[src/rtl/approx_mult_pkg.sv]
// Shared types and helpers for the sequential digit-block multiplier.
package approx_mult_pkg;

    localparam int DIGIT_W = 4;

    typedef enum logic [1:0] {
        IDLE,
        CALC,
        DONE
    } state_t;

    // Number of 4x4 blocks actually visited for a D-digit operand pair.
    function automatic int unsigned block_count(input int unsigned d, input logic approx);
        return approx ? (d * d - (d * (d - 1)) / 2) : (d * d);
    endfunction

endpackage

[src/rtl/mul4x4.sv]
// Exact 4-bit x 4-bit unsigned product, purely combinational.
module mul4x4 (
    input  logic [3:0] x,
    input  logic [3:0] y,
    output logic [7:0] p
);

    assign p = 8'(x) * 8'(y);

endmodule

[src/rtl/approx_mult_seq.sv]
// Sequential multiplier accumulating one 4x4 digit-block product per cycle;
// approximate mode drops the low-order blocks with i+j < D-1.
//
// state | meaning
// IDLE  | waiting for an operand pair, in_ready=1
// CALC  | one digit block accumulated per cycle
// DONE  | result held on r with out_valid=1 until out_ready
module approx_mult_seq
    import approx_mult_pkg::*;
#(
    parameter int W = 8
) (
    input  logic             clk,
    input  logic             rst,
    input  logic [W-1:0]     a,
    input  logic [W-1:0]     b,
    input  logic             approx,
    input  logic             in_valid,
    output logic             in_ready,
    output logic [2*W-1:0]   r,
    output logic             out_valid,
    input  logic             out_ready
);

    localparam int D  = W / DIGIT_W;
    localparam int CW = $clog2(D);
    localparam int BW = $clog2(D * D);

    if (W < 8 || W > 32 || (W % 4) != 0) begin : g_bad_w
        $error("approx_mult_seq: W must be a multiple of 4 between 8 and 32");
    end

    state_t           state, state_nxt;
    logic [W-1:0]     a_reg, b_reg;
    logic             approx_reg;
    logic [2*W-1:0]   acc;
    logic [CW-1:0]    i_cnt, j_cnt;
    logic [BW-1:0]    blk_left;
    logic [3:0]       digit_a, digit_b;
    logic [7:0]       prod;
    logic [2*W-1:0]   term;

    assign digit_a = 4'(a_reg >> (DIGIT_W * int'(i_cnt)));
    assign digit_b = 4'(b_reg >> (DIGIT_W * int'(j_cnt)));

    mul4x4 u_mul (
        .x (digit_a),
        .y (digit_b),
        .p (prod)
    );

    assign term = {{(2*W-8){1'b0}}, prod} << (DIGIT_W * (int'(i_cnt) + int'(j_cnt)));

    always_comb begin
        state_nxt = state;
        in_ready  = 1'b0;
        out_valid = 1'b0;
        case (state)
            IDLE: begin
                in_ready = 1'b1;
                if (in_valid) state_nxt = CALC;
            end
            CALC: begin
                if (blk_left == '0) state_nxt = DONE;
            end
            DONE: begin
                out_valid = 1'b1;
                if (out_ready) state_nxt = IDLE;
            end
            default: state_nxt = IDLE;
        endcase
    end

    always_ff @(posedge clk) begin
        if (rst) begin
            state      <= IDLE;
            a_reg      <= '0;
            b_reg      <= '0;
            approx_reg <= 1'b0;
            acc        <= '0;
            r          <= '0;
            i_cnt      <= '0;
            j_cnt      <= '0;
            blk_left   <= '0;
        end else begin
            state <= state_nxt;
            case (state)
                IDLE: begin
                    if (in_valid) begin
                        a_reg      <= a;
                        b_reg      <= b;
                        approx_reg <= approx;
                        acc        <= '0;
                        j_cnt      <= '0;
                        // Approximate row 0 only keeps its top digit.
                        i_cnt      <= approx ? CW'(D - 1) : '0;
                        blk_left   <= BW'(block_count(D, approx) - 1);
                    end
                end
                CALC: begin
                    blk_left <= blk_left - 1'b1;
                    if (blk_left == '0) begin
                        r <= acc + term;
                    end else begin
                        acc <= acc + term;
                        if (i_cnt == CW'(D - 1)) begin
                            j_cnt <= j_cnt + 1'b1;
                            // First kept digit of row j+1 is D-1-(j+1).
                            i_cnt <= approx_reg ? (CW'(D - 2) - j_cnt) : '0;
                        end else begin
                            i_cnt <= i_cnt + 1'b1;
                        end
                    end
                end
                default: ;
            endcase
        end
    end

endmodule

[config.mk]
export PLATFORM = ihp-sg13g2
export DESIGN_NAME = approx_mult_seq
export DESIGN_NICKNAME = d
export VERILOG_FILES = /design/src/rtl/approx_mult_pkg.sv /design/src/rtl/mul4x4.sv /design/src/rtl/approx_mult_seq.sv
export SDC_FILE = /design/constraint.sdc
export NUM_CORES = 1
export LEC_CHECK = 0
export ABC_AREA = 1
export ABC_CLOCK_PERIOD_IN_PS = 3700
export BUFFER_PORTS_ARGS = -buffer_cell sg13g2_buf_2
export CORE_UTILIZATION = 30
export DETAILED_ROUTE_END_ITERATION = 8
export PLACE_DENSITY = 0.48
export SYNTH_ARGS = -nofsm -noshare
export SYNTH_HDL_FRONTEND = slang
export SYNTH_HIERARCHICAL = 1
export SYNTH_SLANG_ARGS = --single-unit
export TNS_END_PERCENT = 1
[constraint.sdc]
create_clock -name clk -period 3.7 [get_ports clk]
set_input_delay 0.555 -clock clk [delete_from_list [all_inputs] [get_ports clk]]
set_output_delay 0.555 -clock clk [all_outputs]
set_load 0.02 [all_outputs]
Word-level counts from Yosys, hierarchy flattened
Cells that the tools add are included.

word-level totals
  register bits after elaboration = 55
  bits of input ports = 21
  output and inout bits = 18
  word-level logic and storage cells = 58

operators by class
  $add $sub $neg = 7
  multipliers = 1
  equal/unequal tests = 7
  shift-type cells = 3
  muxes and demuxes = 22
  reductions and logical operators = 9

operators by type and width
  cell                 number
  $mux 16              2
  $pmux 16 s2          1
  $add 16x16->16       1
  $shl 8x4->16         1
  $shr 8x3->4          2
  $mux 1               10
  $mux 2               5
  $ne 2x2->1 const B   5
  $mul 4x4->8          1
  $pmux 2 s3           1
  $reduce_and 2->1     3
  $reduce_and 3->1     2
  $logic_not 2->1      2
  $pmux 1 s2           2
  $pmux 2 s2           1
  $reduce_and 4->1     1
  $sub 2x1->2 const B  2
  $add 1x1->1 const B  2
  $add 1x1->2          1
  $eq 2x1->1 const B   1
  $eq 2x2->1 const B   1
  $reduce_bool 2->1    1
  $sub 1x1->1 const A  1

Longest topological paths before layout
Gate-level depths: netlist of the first run.

  word-level depth = 6
  depth in mapped cells = 34
  gate-level depth less buffers = 33

Cells and area by module
Netlist of the first run, hierarchy kept.

by module, submodules not included
  module           times used  cells each  area each (um2)
  approx_mult_seq  1           397         5589.9
  mul4x4           1           85          792.9

Worst setup path before layout of the first run
OpenSTA, ideal clock, no wires.

  kind = register -> register
  start = reg j_cnt
  end = reg acc[15]
  data arrival time = 2.488 ns
  setup slack = 1.086 ns
  stages on the path, launching flop included = 29
  path buffers = 1
  clock period less this slack = 2.614 ns
  cells stage by stage = dfrbpq_1 > buf_1 > o21ai_1 > nand2_2 > xnor2_1 > xnor2_1 > xor2_1 > nand2b_1 > inv_2 > nor2_2 > nor2b_1 > nor3_1 > nor2b_1 > a22oi_1 > xnor2_1 > nand2_2 > nand3_1 > nand3_1 > nand2_2 > nand2_2 > nand2_2 > nand3_1 > nand2_1 > nand2_2 > nand2_2 > nand2_2 > nand2_2 > nand3_1 > a21oi_1

on the way
  word-level cells in the longest chain between the ends = 6
  elaborated cells on any way between the ends = 7
  classes of those cells = 2 x add/sub; 1 x mul; 2 x shift; 2 x mux

RTL lines
  element                 line                    RTL
  start, declared         approx_mult_seq.sv:37   logic [CW-1:0] i_cnt, j_cnt;
  start signal, assigned  approx_mult_seq.sv:107  j_cnt <= j_cnt + 1'b1;
  $shr 8x3->4             approx_mult_seq.sv:44   assign digit_b = 4'(b_reg >> (DIGIT_W * int'(j_cnt)));
  via digit_b[3]          approx_mult_seq.sv:39   logic [3:0] digit_a, digit_b;
  $mul 4x4->8             mul4x4.sv:8             assign p = 8'(x) * 8'(y);
  via prod[5]             approx_mult_seq.sv:40   logic [7:0] prod;
  $shl 8x4->16            approx_mult_seq.sv:52   assign term = {{(2*W-8){1'b0}}, prod} << (DIGIT_W * (int'(i_cnt) + int'(j_cnt)));
  $add 16x16->16          approx_mult_seq.sv:105  acc <= acc + term;
  $mux 16                 approx_mult_seq.sv:102  if (blk_left == '0) begin
  $pmux 16 s2             approx_mult_seq.sv:87   case (state)
  end signal, assigned    approx_mult_seq.sv:105
  end, declared           approx_mult_seq.sv:36   logic [2*W-1:0] acc;

The timed path passes the listed nets, and every way through them passes these cells. The select of a mux whose other input is x is not followed.
A chain may end at the register's enable or synchronous reset.

Worst setup path in the final report of the first run
Ends and elaborated chain as after synthesis.

==> flow_metrics.py, run 1 <==
metrics = {
    "routing": {
        "ant_nets": 0,
        "wirelength_microns": 11600,
        "drc": 0,
        "avgRoutedWirePerCell_microns": 19.6,
        "dr_total_vias": 3113,
        "via_per_inst": 5.26,
        "drt-initial-drc-count": 116,
        "drtPass1Iterations": 4,
    },
    "critical_path": {
        "cp.arrival_ns": 3.12,
        "cp_num_cells": 29,
        "cp-end-kind": "register",
        "slowest_stage": "o21ai_1",
        "reg2reg_from": "j_cnt",
        "cpPeakStageDelay_ns": 0.29,
        "critPathBufInv": 1,
        "critPathKind": "reg -> reg",
        "crit_start": "j_cnt",
        "start_kind": "register",
        "r2r_cells": 29,
        "cp_top_family": "simple AND/OR/NAND/NOR gates",
        "crit_end": "acc[15]",
        "required_ns": 3.76,
        "r2r_setup_slack_ns": 0.63,
        "cp_max_fo": 7,
        "rr_endpoint": "acc[15]",
        "path_common_cell": "nand2_2",
    },
    "layout": {
        "final_area_sq_um": 7380,
        "stdcell_count": 592,
        "fillers": 1421,
        "reg.largest.list": "acc x16, r x16",
        "nNetsFinal": 614,
        "antenna_cells": 0,
        "regArea_sq_um": 2690,
        "drive_above_1_share_pct": 13.7,
        "synthToLayoutAreaGrowth_pct": 15.6,
        "multiInputGateArea_sq_um": 3160,
        "final_core_utilization_pct": 35.3,
    },
    "logic_synthesis": {
        "synth_area_per_cell_sq_um": 13.2,
        "ys_ff_latch": 55,
        "synth_warnings": 4,
        "syn_inst": 482,
        "seq_area_frac_synth_pct": 42.2,
        "synthesis.area_sq_um": 6380,
        "synth_cell_types": 25,
    },
    "cts": {
        "postCtsHoldBufs": 0,
        "cts_buffers": 9,
        "cts_buffer_depth": 2,
        "cts_tree": "done",
        "cts-root-buf": "buf_8",
        "path_clk_slew_ns": 0.03,
        "cts_resized": 0,
        "clkLatencyLatePin_ns": 0.18,
        "clock_sinks": 55,
        "cts_setup_buffers": 0,
        "h-tree-depth": 3,
    },
    "timing": {
        "drv_fanout": 0,
        "finalHoldViolations": 0,
        "fin_skew_ns": 0.00598,
        "fin_tns_setup_ns": 0,
        "finalCriticalPeriod_ns": 3.07,
        "fmax_mhz": 326,
        "setup_viol": 0,
        "final_max_slew_viol_count": 0,
        "hold_ws_ns": 0.287,
        "worst_pin_slew_ns": 0.317,
        "layout_worst_path_cycle_share_pct": 82.9,
        "worst_slack_ns": 0.634,
        "grt_setup_unrepaired": "no",
        "slew_headroom_pct": 87.4,
    },
    "floorplanning": {
        "pin_count": 39,
        "fp-row-count": 38,
        "core_area_sq_um": 20900,
        "dieWidth_microns": 181,
        "fp.dieH_microns": 181,
        "n_tap_cell": 0,
        "start_util_pct": 30.6,
        "dieArea_sq_um": 32700,
    },
    "pwr": {
        "ir_drop_v": 0.00165,
        "p_leak_nw": 861,
        "powerDensity_nw_per_um2": 189,
        "total_power_mw": 1.39,
    },
    "hold_path": {
        "hold_path.class": "reg -> reg",
        "min_from": "approx_reg",
    },
    "place": {
        "dpl.cell_count": 582,
        "numPortBuffers": 38,
        "gp_congestion": 0.460,
        "dp_hpwl_microns": 9510,
        "postPlaceCellArea_sq_um": 7160,
        "post-place-ws_ns": 0.661,
    },
    "global_route": {
        "overflow": 0,
        "grt_max_degree": 9,
        "grt_pass1_wl_microns": 19600,
        "first_global_vias": 3250,
        "grt.total_usage_pct": 5.08,
        "antenna_found_initial": 0,
    },
    "outcome": {
        "status": "finished, final reports clean",
    },
    "flow_run": {
        "maxCapViolCount": 0,
    },
}
-- area by class of cell --
cell class	count	share of cell area, %
clock buffer	9	2.88
timing repair buffer	64	7.23
multi-input combinational	341	42.9
inverter	67	5.02
clock inverter	1	0.0738
tie	55	5.41
sequential	55	36.5
-- cell usage after synthesis, drive strengths merged --
library cell | instances | share of area, %
nand2 | 99 | 13
a21oi | 68 | 9.8
inv | 67 | 5.8
dfrbpq | 55 | 42
o21ai | 48 | 6.8
nor2 | 31 | 3.8
nand3 | 25 | 3.6
buf | 18 | 2.3
xnor2 | 15 | 3.4
xor2 | 15 | 3.4
nor2b | 14 | 2.0
nand2b | 10 | 1.4
a22oi | 8 | 1.4
and2 | 2 | 0.28
nor3 | 2 | 0.28
a221oi | 1 | 0.23
and3 | 1 | 0.20
nand3b | 1 | 0.20
or2 | 1 | 0.14
tiehi | 1 | 0.11
-- worst min path at each step --
stage	endpoint	slack, ns	cells after the start
6_report	approx_reg	0.29	2
5_1_grt	a_reg[7]	0.32	2
4_1_cts	approx_reg	0.29	2
3_5_place_dp	approx_reg	0.28	2
3_3_place_gp	a_reg[7]	0.28	2
2_1_floorplan	a_reg[6]	0.27	2
-- logic make-up (layout without fill, tap and decap cells) --
logic type	count (synthesis)	count (layout)	synth area share [%]
buffers and inverters	85	141	8.10
other	1	55	0.114
and+or+nand+nor	186	186	24.5
DFF	55	55	42.2
AOI/OAI and AO/OA	125	125	18.2
xor gates and xnor gates	30	30	6.82
-- metal layers --
layer / vias to the layer above / wire length (microns) / track usage (%)
Metal3: 26 / 5150 / 8.29
Metal4: 0 / 125 / 0
Metal2: 1334 / 6320 / 12.5
Metal1: 1753 / - / -
Metal5: - / 0 / 0
-- worst reg2reg max path: cells and delay by family, from the launching register on --
family | cells | stage delay [ns]
buffers and inverters | 1 | 0.14
DFF | 1 | 0.22
and+or+nand+nor | 25 | 1.99
AOI/OAI and AO/OA | 2 | 0.36
xor gates and xnor gates | 1 | 0.21
-- power breakdown --
group	switching [mW]	internal, mW
clock network	0.149	0.180
logic	0.127	0.0650
registers	0.0138	0.857
-- cells in the final DEF (no fill, tap or decap), types with 2 or more instances in the layout --
cell type | Yosys | routed
a21oi_1 | 66 | 66
a21oi_2 | 2 | 2
a22oi_1 | 8 | 8
and2_1 | 2 | 2
buf_1 | 17 | 26
buf_2 | 0 | 38
buf_8 | 1 | 9
dfrbpq_1 | 55 | 55
inv_1 | 64 | 65
inv_2 | 3 | 3
nand2_1 | 74 | 74
nand2_2 | 25 | 25
nand2b_1 | 10 | 10
nand3_1 | 25 | 25
nor2_1 | 27 | 27
nor2_2 | 4 | 4
nor2b_1 | 14 | 14
nor3_1 | 2 | 2
o21ai_1 | 48 | 48
tiehi | 1 | 55
xnor2_1 | 15 | 15
xor2_1 | 15 | 15
(Power assumes the default switching activity.)
==> run 2: changes to the inputs <==
--- a/config.mk
+++ b/config.mk
@@ -6,7 +6,7 @@
 export NUM_CORES = 1
 export LEC_CHECK = 0
 export ABC_AREA = 1
-export ABC_CLOCK_PERIOD_IN_PS = 3700
+export ABC_CLOCK_PERIOD_IN_PS = 3060
 export BUFFER_PORTS_ARGS = -buffer_cell sg13g2_buf_2
 export CORE_UTILIZATION = 30
 export DETAILED_ROUTE_END_ITERATION = 8
==> constraint.sdc (replaced) <==
create_clock -name clk -period 3.06 [get_ports clk]
set_input_delay 0.459 -clock clk [delete_from_list [all_inputs] [get_ports clk]]
set_output_delay 0.459 -clock clk [all_outputs]
set_load 0.02 [all_outputs]
==> run 2 against run 1 <==
Net effect:
- global-route usage down 0.11 points
- register-to-register slack got worse by 0.38 ns
- fmax increased by 9.3%
- clock-buffer cell count unchanged
- sequential power grew 21%
- setup slack worse by 0.38 ns
- non-clock buffer count grew 31
- largest power group unchanged
- total power is 23% higher
==> flow_metrics.py, run 2 (synthesized netlist as in run 1, its figures left out) <==
metrics = {
    "outcome": {
        "status": "finished, final reports clean",
    },
    "place": {
        "gp_congestion": 0.459,
        "numPortBuffers": 38,
        "dp_hpwl_microns": 9400,
        "postPlaceCellArea_sq_um": 7200,
    },
    "routing": {
        "wirelength_microns": 11900,
        "ant_nets": 0,
        "drt-initial-drc-count": 133,
        "drtPass1Iterations": 4,
        "via_per_inst": 5.12,
        "dr_total_vias": 3189,
        "avgRoutedWirePerCell_microns": 19.1,
        "drc": 0,
    },
    "critical_path": {
        "r2r_cells": 28,
        "start_kind": "register",
        "cp.arrival_ns": 2.86,
        "cpPeakStageDelay_ns": 0.25,
        "required_ns": 3.11,
        "cp_max_fo": 4,
        "reg2reg_from": "b_reg[2]",
        "critPathKind": "reg -> reg",
        "r2r_setup_slack_ns": 0.25,
        "cp-end-kind": "register",
        "slowest_stage": "o21ai_1",
        "path_common_cell": "nand2_2",
        "rr_endpoint": "acc[9]",
    },
    "cts": {
        "clock_sinks": 55,
        "cts_tree": "done",
        "cts_buffer_depth": 2,
        "path_clk_slew_ns": 0.03,
        "clkLatencyLatePin_ns": 0.18,
        "cts_buffers": 9,
        "postCtsHoldBufs": 0,
        "h-tree-depth": 3,
        "cts-root-buf": "buf_8",
    },
    "layout": {
        "layout_commonest_cell": "nand2_1",
        "reg.largest.list": "acc x16, r x16",
        "final_area_sq_um": 7670,
        "synthToLayoutAreaGrowth_pct": 20.2,
        "drive_above_1_share_pct": 15.7,
        "final_core_utilization_pct": 36.7,
        "antenna_cells": 0,
        "nNetsFinal": 645,
        "layout_common_cells": "nand2_1 (69), inv_1 (65), a21oi_1 (63)",
    },
    "timing": {
        "fmax_mhz": 356,
        "slew_headroom_pct": 70.8,
        "final_max_slew_viol_count": 0,
        "fin_skew_ns": 0.00428,
        "finalHoldViolations": 0,
        "hold_ws_ns": 0.287,
        "layout_worst_path_cycle_share_pct": 91.7,
        "drv_fanout": 0,
        "finalCriticalPeriod_ns": 2.81,
        "setup_viol": 0,
        "worst_pin_slew_ns": 0.731,
    },
    "global_route": {
        "grt.total_usage_pct": 4.98,
        "grt_pass1_wl_microns": 19200,
        "grt_max_degree": 9,
        "first_global_vias": 3204,
        "overflow": 0,
        "antenna_found_initial": 0,
    },
    "hold_path": {
        "holdPathEnd": "approx_reg",
        "min_from": "approx_reg",
        "hold_path.class": "reg -> reg",
        "min_path_cells": 2,
    },
    "floorplanning": {
        "n_tap_cell": 0,
        "fp-row-count": 38,
        "fp.dieH_microns": 181,
        "dieArea_sq_um": 32700,
        "pin_count": 39,
        "start_util_pct": 30.6,
        "dieWidth_microns": 181,
        "core_area_sq_um": 20900,
    },
    "pwr": {
        "ir_drop_v": 0.00388,
        "p_leak_nw": 836,
        "powerDensity_nw_per_um2": 223,
    },
    "flow_run": {
        "maxCapViolCount": 0,
    },
}
-- run 2: what timing repair did --
item | CTS | global route
setup buffers | 0 | 26
resized for setup | 0 | 14
setup endpoints to repair | 0 | 10
-- run 2: worst max-delay path by stage --
| stage | from | to | slack (ns) | cells after the start |
|---|---|---|---|---|
| after CTS | i_cnt | acc[15] | 0.15 | 30 |
| after global placement | i_cnt | r[15] | 0.25 | 28 |
| after floorplan | j_cnt | acc[15] | 0.45 | 28 |
| final | b_reg[2] | acc[9] | 0.25 | 28 |
| after global routing | i_cnt | acc[9] | -0.05 | 30 |
| after detailed placement | i_cnt | acc[15] | 0.17 | 30 |
-- run 2: power by group --
group / switching (mW) / total (mW) / internal (mW)
clock network: 0.183 / 0.402 / 0.218
logic: 0.160 / 0.253 / 0.0931
registers: 0.0165 / 1.05 / 1.04
total: 0.360 / 1.71 / 1.35
-- run 2: worst max-delay path, delay by kind of cell (launching register included) --
family                    cells  cell delay, ns
and+or+nand+nor              17            1.43
xor gates and xnor gates      3            0.41
buffers and inverters         6            0.37
AOI/OAI and AO/OA             2            0.32
DFF                           1            0.17
-- run 2: final cells by class --
class / instances / area [sq um]
clock inverters: 1 / 5.44
tie cells: 55 / 399
clock buffers: 9 / 212
multi-input cells: 341 / 3210
inverters: 67 / 370
fillers: 1446 / 13200
repair buffers: 95 / 782
flip-flops and latches: 55 / 2700
-- run 2: stage by stage --
step           instances  worst slack [ns]  power, mW  TNS [ns]
3_3_place_gp         587             0.253       1.30         0
6_report             623             0.255       1.71         0
5_1_grt              623           -0.0503       1.79    -0.237
2_1_floorplan        536             0.446       1.22         0
4_1_cts              597             0.148       1.71         0
3_5_place_dp         587             0.168       1.30         0
-- run 2: per-layer routing --
layer / vias up / GRT usage (%) / routed length, microns
Metal1: 1816 / - / -
Metal3: 19 / 8.20 / 5140
Metal4: 0 / 0 / 69
Metal2: 1354 / 12.1 / 6700
Metal5: - / 0 / 0
==> run 3: changes to the inputs <==
--- a/config.mk
+++ b/config.mk
@@ -7,10 +7,10 @@
 export LEC_CHECK = 0
 export ABC_AREA = 1
 export ABC_CLOCK_PERIOD_IN_PS = 3060
-export BUFFER_PORTS_ARGS = -buffer_cell sg13g2_buf_2
 export CORE_UTILIZATION = 30
 export DETAILED_ROUTE_END_ITERATION = 8
-export PLACE_DENSITY = 0.48
+export DONT_BUFFER_PORTS = 1
+export PLACE_DENSITY = 0.46
 export SYNTH_ARGS = -nofsm -noshare
 export SYNTH_HDL_FRONTEND = slang
 export SYNTH_HIERARCHICAL = 1
==> run 3 against run 2 <==
Net effect:
- register-to-register slack hardly changed
- via count fell by 4.4%
- cell area shrank 6.0%
- sequential power hardly changed
- clock power is essentially flat
- final cell count is 7.9% lower
- clock-buffer cell count unchanged
- total power down 1.8%
- wire length up 0.61%
- flip-flop and latch count did not move
- largest power group unchanged
==> flow_metrics.py, run 3 (synthesized netlist as in run 1, its figures left out) <==
metrics = {
    "critical_path": {
        "path_common_cell": "nand2_2",
        "start_kind": "register",
        "slowest_stage": "dfrbpq_2",
        "required_ns": 3.09,
        "r2r_cells": 30,
        "critPathBufInv": 4,
        "cp.arrival_ns": 2.83,
        "r2r_setup_slack_ns": 0.26,
        "cp_max_fo": 5,
        "critPathKind": "reg -> reg",
        "cp-end-kind": "register",
        "cpPeakStageDelay_ns": 0.21,
        "rr_endpoint": "r[15]",
        "cp_top_family": "simple AND/OR/NAND/NOR gates",
        "reg2reg_from": "j_cnt",
    },
    "cts": {
        "cts_buffer_depth": 2,
        "h-tree-depth": 3,
        "cts-root-buf": "buf_8",
        "clkLatencyLatePin_ns": 0.18,
        "postCtsHoldBufs": 0,
        "cts_tree": "done",
        "clock_sinks": 55,
        "path_clk_slew_ns": 0.03,
        "cts_buffers": 9,
    },
    "place": {
        "gp_congestion": 0.461,
        "postPlaceCellArea_sq_um": 6860,
        "dp_hpwl_microns": 9380,
        "numPortBuffers": 0,
        "dpl.cell_count": 550,
    },
    "hold_path": {
        "hold_path.class": "reg -> reg",
        "min_path_cells": 2,
        "holdPathEnd": "b_reg[6]",
        "min_from": "b_reg[6]",
    },
    "pwr": {
        "ir_drop_v": 0.00323,
        "p_seq_share_pct": 63.5,
        "p_leak_nw": 868,
        "p_int_mw": 1.33,
        "power.share.switching_pct": 20.9,
        "combPwrFrac_pct": 12.6,
        "powerDensity_nw_per_um2": 232,
        "p_sw_mw": 0.350,
        "power_frac_clock_pct": 23.8,
    },
    "timing": {
        "worst_pin_slew_ns": 0.704,
        "fmax_mhz": 357,
        "slew_headroom_pct": 71.9,
        "drv_fanout": 0,
        "setup_viol": 0,
        "finalHoldViolations": 0,
        "layout_worst_path_cycle_share_pct": 91.5,
        "fin_skew_ns": 0.00299,
        "final_max_slew_viol_count": 0,
        "finalCriticalPeriod_ns": 2.80,
    },
    "floorplanning": {
        "n_tap_cell": 0,
        "pin_count": 39,
        "core_area_sq_um": 20900,
        "dieWidth_microns": 181,
        "start_util_pct": 30.6,
        "fp-row-count": 38,
        "fp.dieH_microns": 181,
        "dieArea_sq_um": 32700,
    },
    "layout": {
        "final_core_utilization_pct": 34.5,
        "reg.largest.list": "acc x16, r x16",
        "antenna_cells": 0,
        "synthToLayoutAreaGrowth_pct": 13.0,
        "final_area_sq_um": 7210,
        "drive_above_1_share_pct": 9.58,
        "stdcell_count": 574,
        "nNetsFinal": 596,
        "layout_common_cells": "nand2_1 (73), inv_1 (65), a21oi_1 (65)",
        "layout_commonest_cell": "nand2_1",
    },
    "routing": {
        "dr_total_vias": 3049,
        "wl_metal3_microns": 5230,
        "avgRoutedWirePerCell_microns": 20.9,
        "wirelength_microns": 12000,
        "wl_metal4_microns": 99,
        "drc": 0,
        "drtPass1Iterations": 4,
        "wl_metal2_microns": 6650,
        "ant_nets": 0,
        "drt-initial-drc-count": 144,
        "via_per_inst": 5.31,
    },
    "global_route": {
        "grt_max_degree": 22,
        "grt_pass1_wl_microns": 18800,
        "grt.total_usage_pct": 5.02,
        "overflow": 0,
        "first_global_vias": 3052,
        "antenna_found_initial": 0,
    },
    "flow_run": {
        "maxCapViolCount": 0,
    },
    "outcome": {
        "status": "finished, final reports clean",
    },
}
[run 3: changes by cell type in the layout (fill, tap and decap cells not counted), moves of 4 or more]
cell and delta:
buf_2 -37, buf_1 -11, nand2_1 +4, nand2_2 -4
[run 3: worst max-delay path by stage]
stage / start / depth (start not counted) / endpoint
final: j_cnt / 30 / r[15]
after global routing: j_cnt / 29 / r[15]
after floorplan: j_cnt / 28 / acc[15]
after detailed placement: j_cnt / 30 / r[15]
after global placement: j_cnt / 30 / r[15]
after CTS: j_cnt / 30 / r[15]
[run 3: metrics by stage]
step                      TNS [ns]  hold WS (ns)  power, mW  worst slack (ns)
final                            0         0.288       1.68             0.261
after global routing       -0.0914         0.309       1.75           -0.0546
after CTS                        0         0.294       1.69            0.0622
after detailed placement         0         0.284       1.28            0.0809
after global placement           0         0.282       1.27             0.130
after floorplan                  0         0.266       1.22             0.446
[run 3: power by group through the flow]
| stage | registers, mW | logic, mW | clock network (mW) |
|---|---|---|---|
| 6_report | 1.07 | 0.212 | 0.400 |
| 5_1_grt | 1.07 | 0.243 | 0.440 |
| 4_1_cts | 1.07 | 0.202 | 0.416 |
| 3_5_place_dp | 1.08 | 0.201 | 0 |
| 3_3_place_gp | 1.08 | 0.198 | 0 |
| 2_1_floorplan | 1.07 | 0.157 | 0 |
[run 3: routing by layer]
layer / vias up / part of all wire (%) / track usage [%]
Metal5: - / 0 / 0
Metal4: 0 / 0.83 / 0
Metal3: 28 / 44 / 8.23
Metal2: 1304 / 55 / 12.3
Metal1: 1717 / - / -
[run 3: worst register-to-register path, delay by kind of cell, from the launching register on]
family,cells,stage delay [ns]
compound gates,4,0.44
xor+xnor,3,0.39
buf+inv,4,0.37
flops,1,0.21
simple gates,19,1.25
[run 3: final cells by class]
type / count / area, sq um
Fill cell: 1426 / 13700
Multi-Input combinational cell: 341 / 3190
Sequential cell: 55 / 2700
Tie cell: 55 / 399
Inverter: 67 / 370
Timing Repair Buffer: 46 / 343
Clock buffer: 9 / 212
Clock inverter: 1 / 5.44
[run 3: what timing repair did]
action,CTS,global route
endpoints found under the hold margin,0,0
resized for setup,0,8
setup buffers,0,14
setup endpoints to repair,0,13
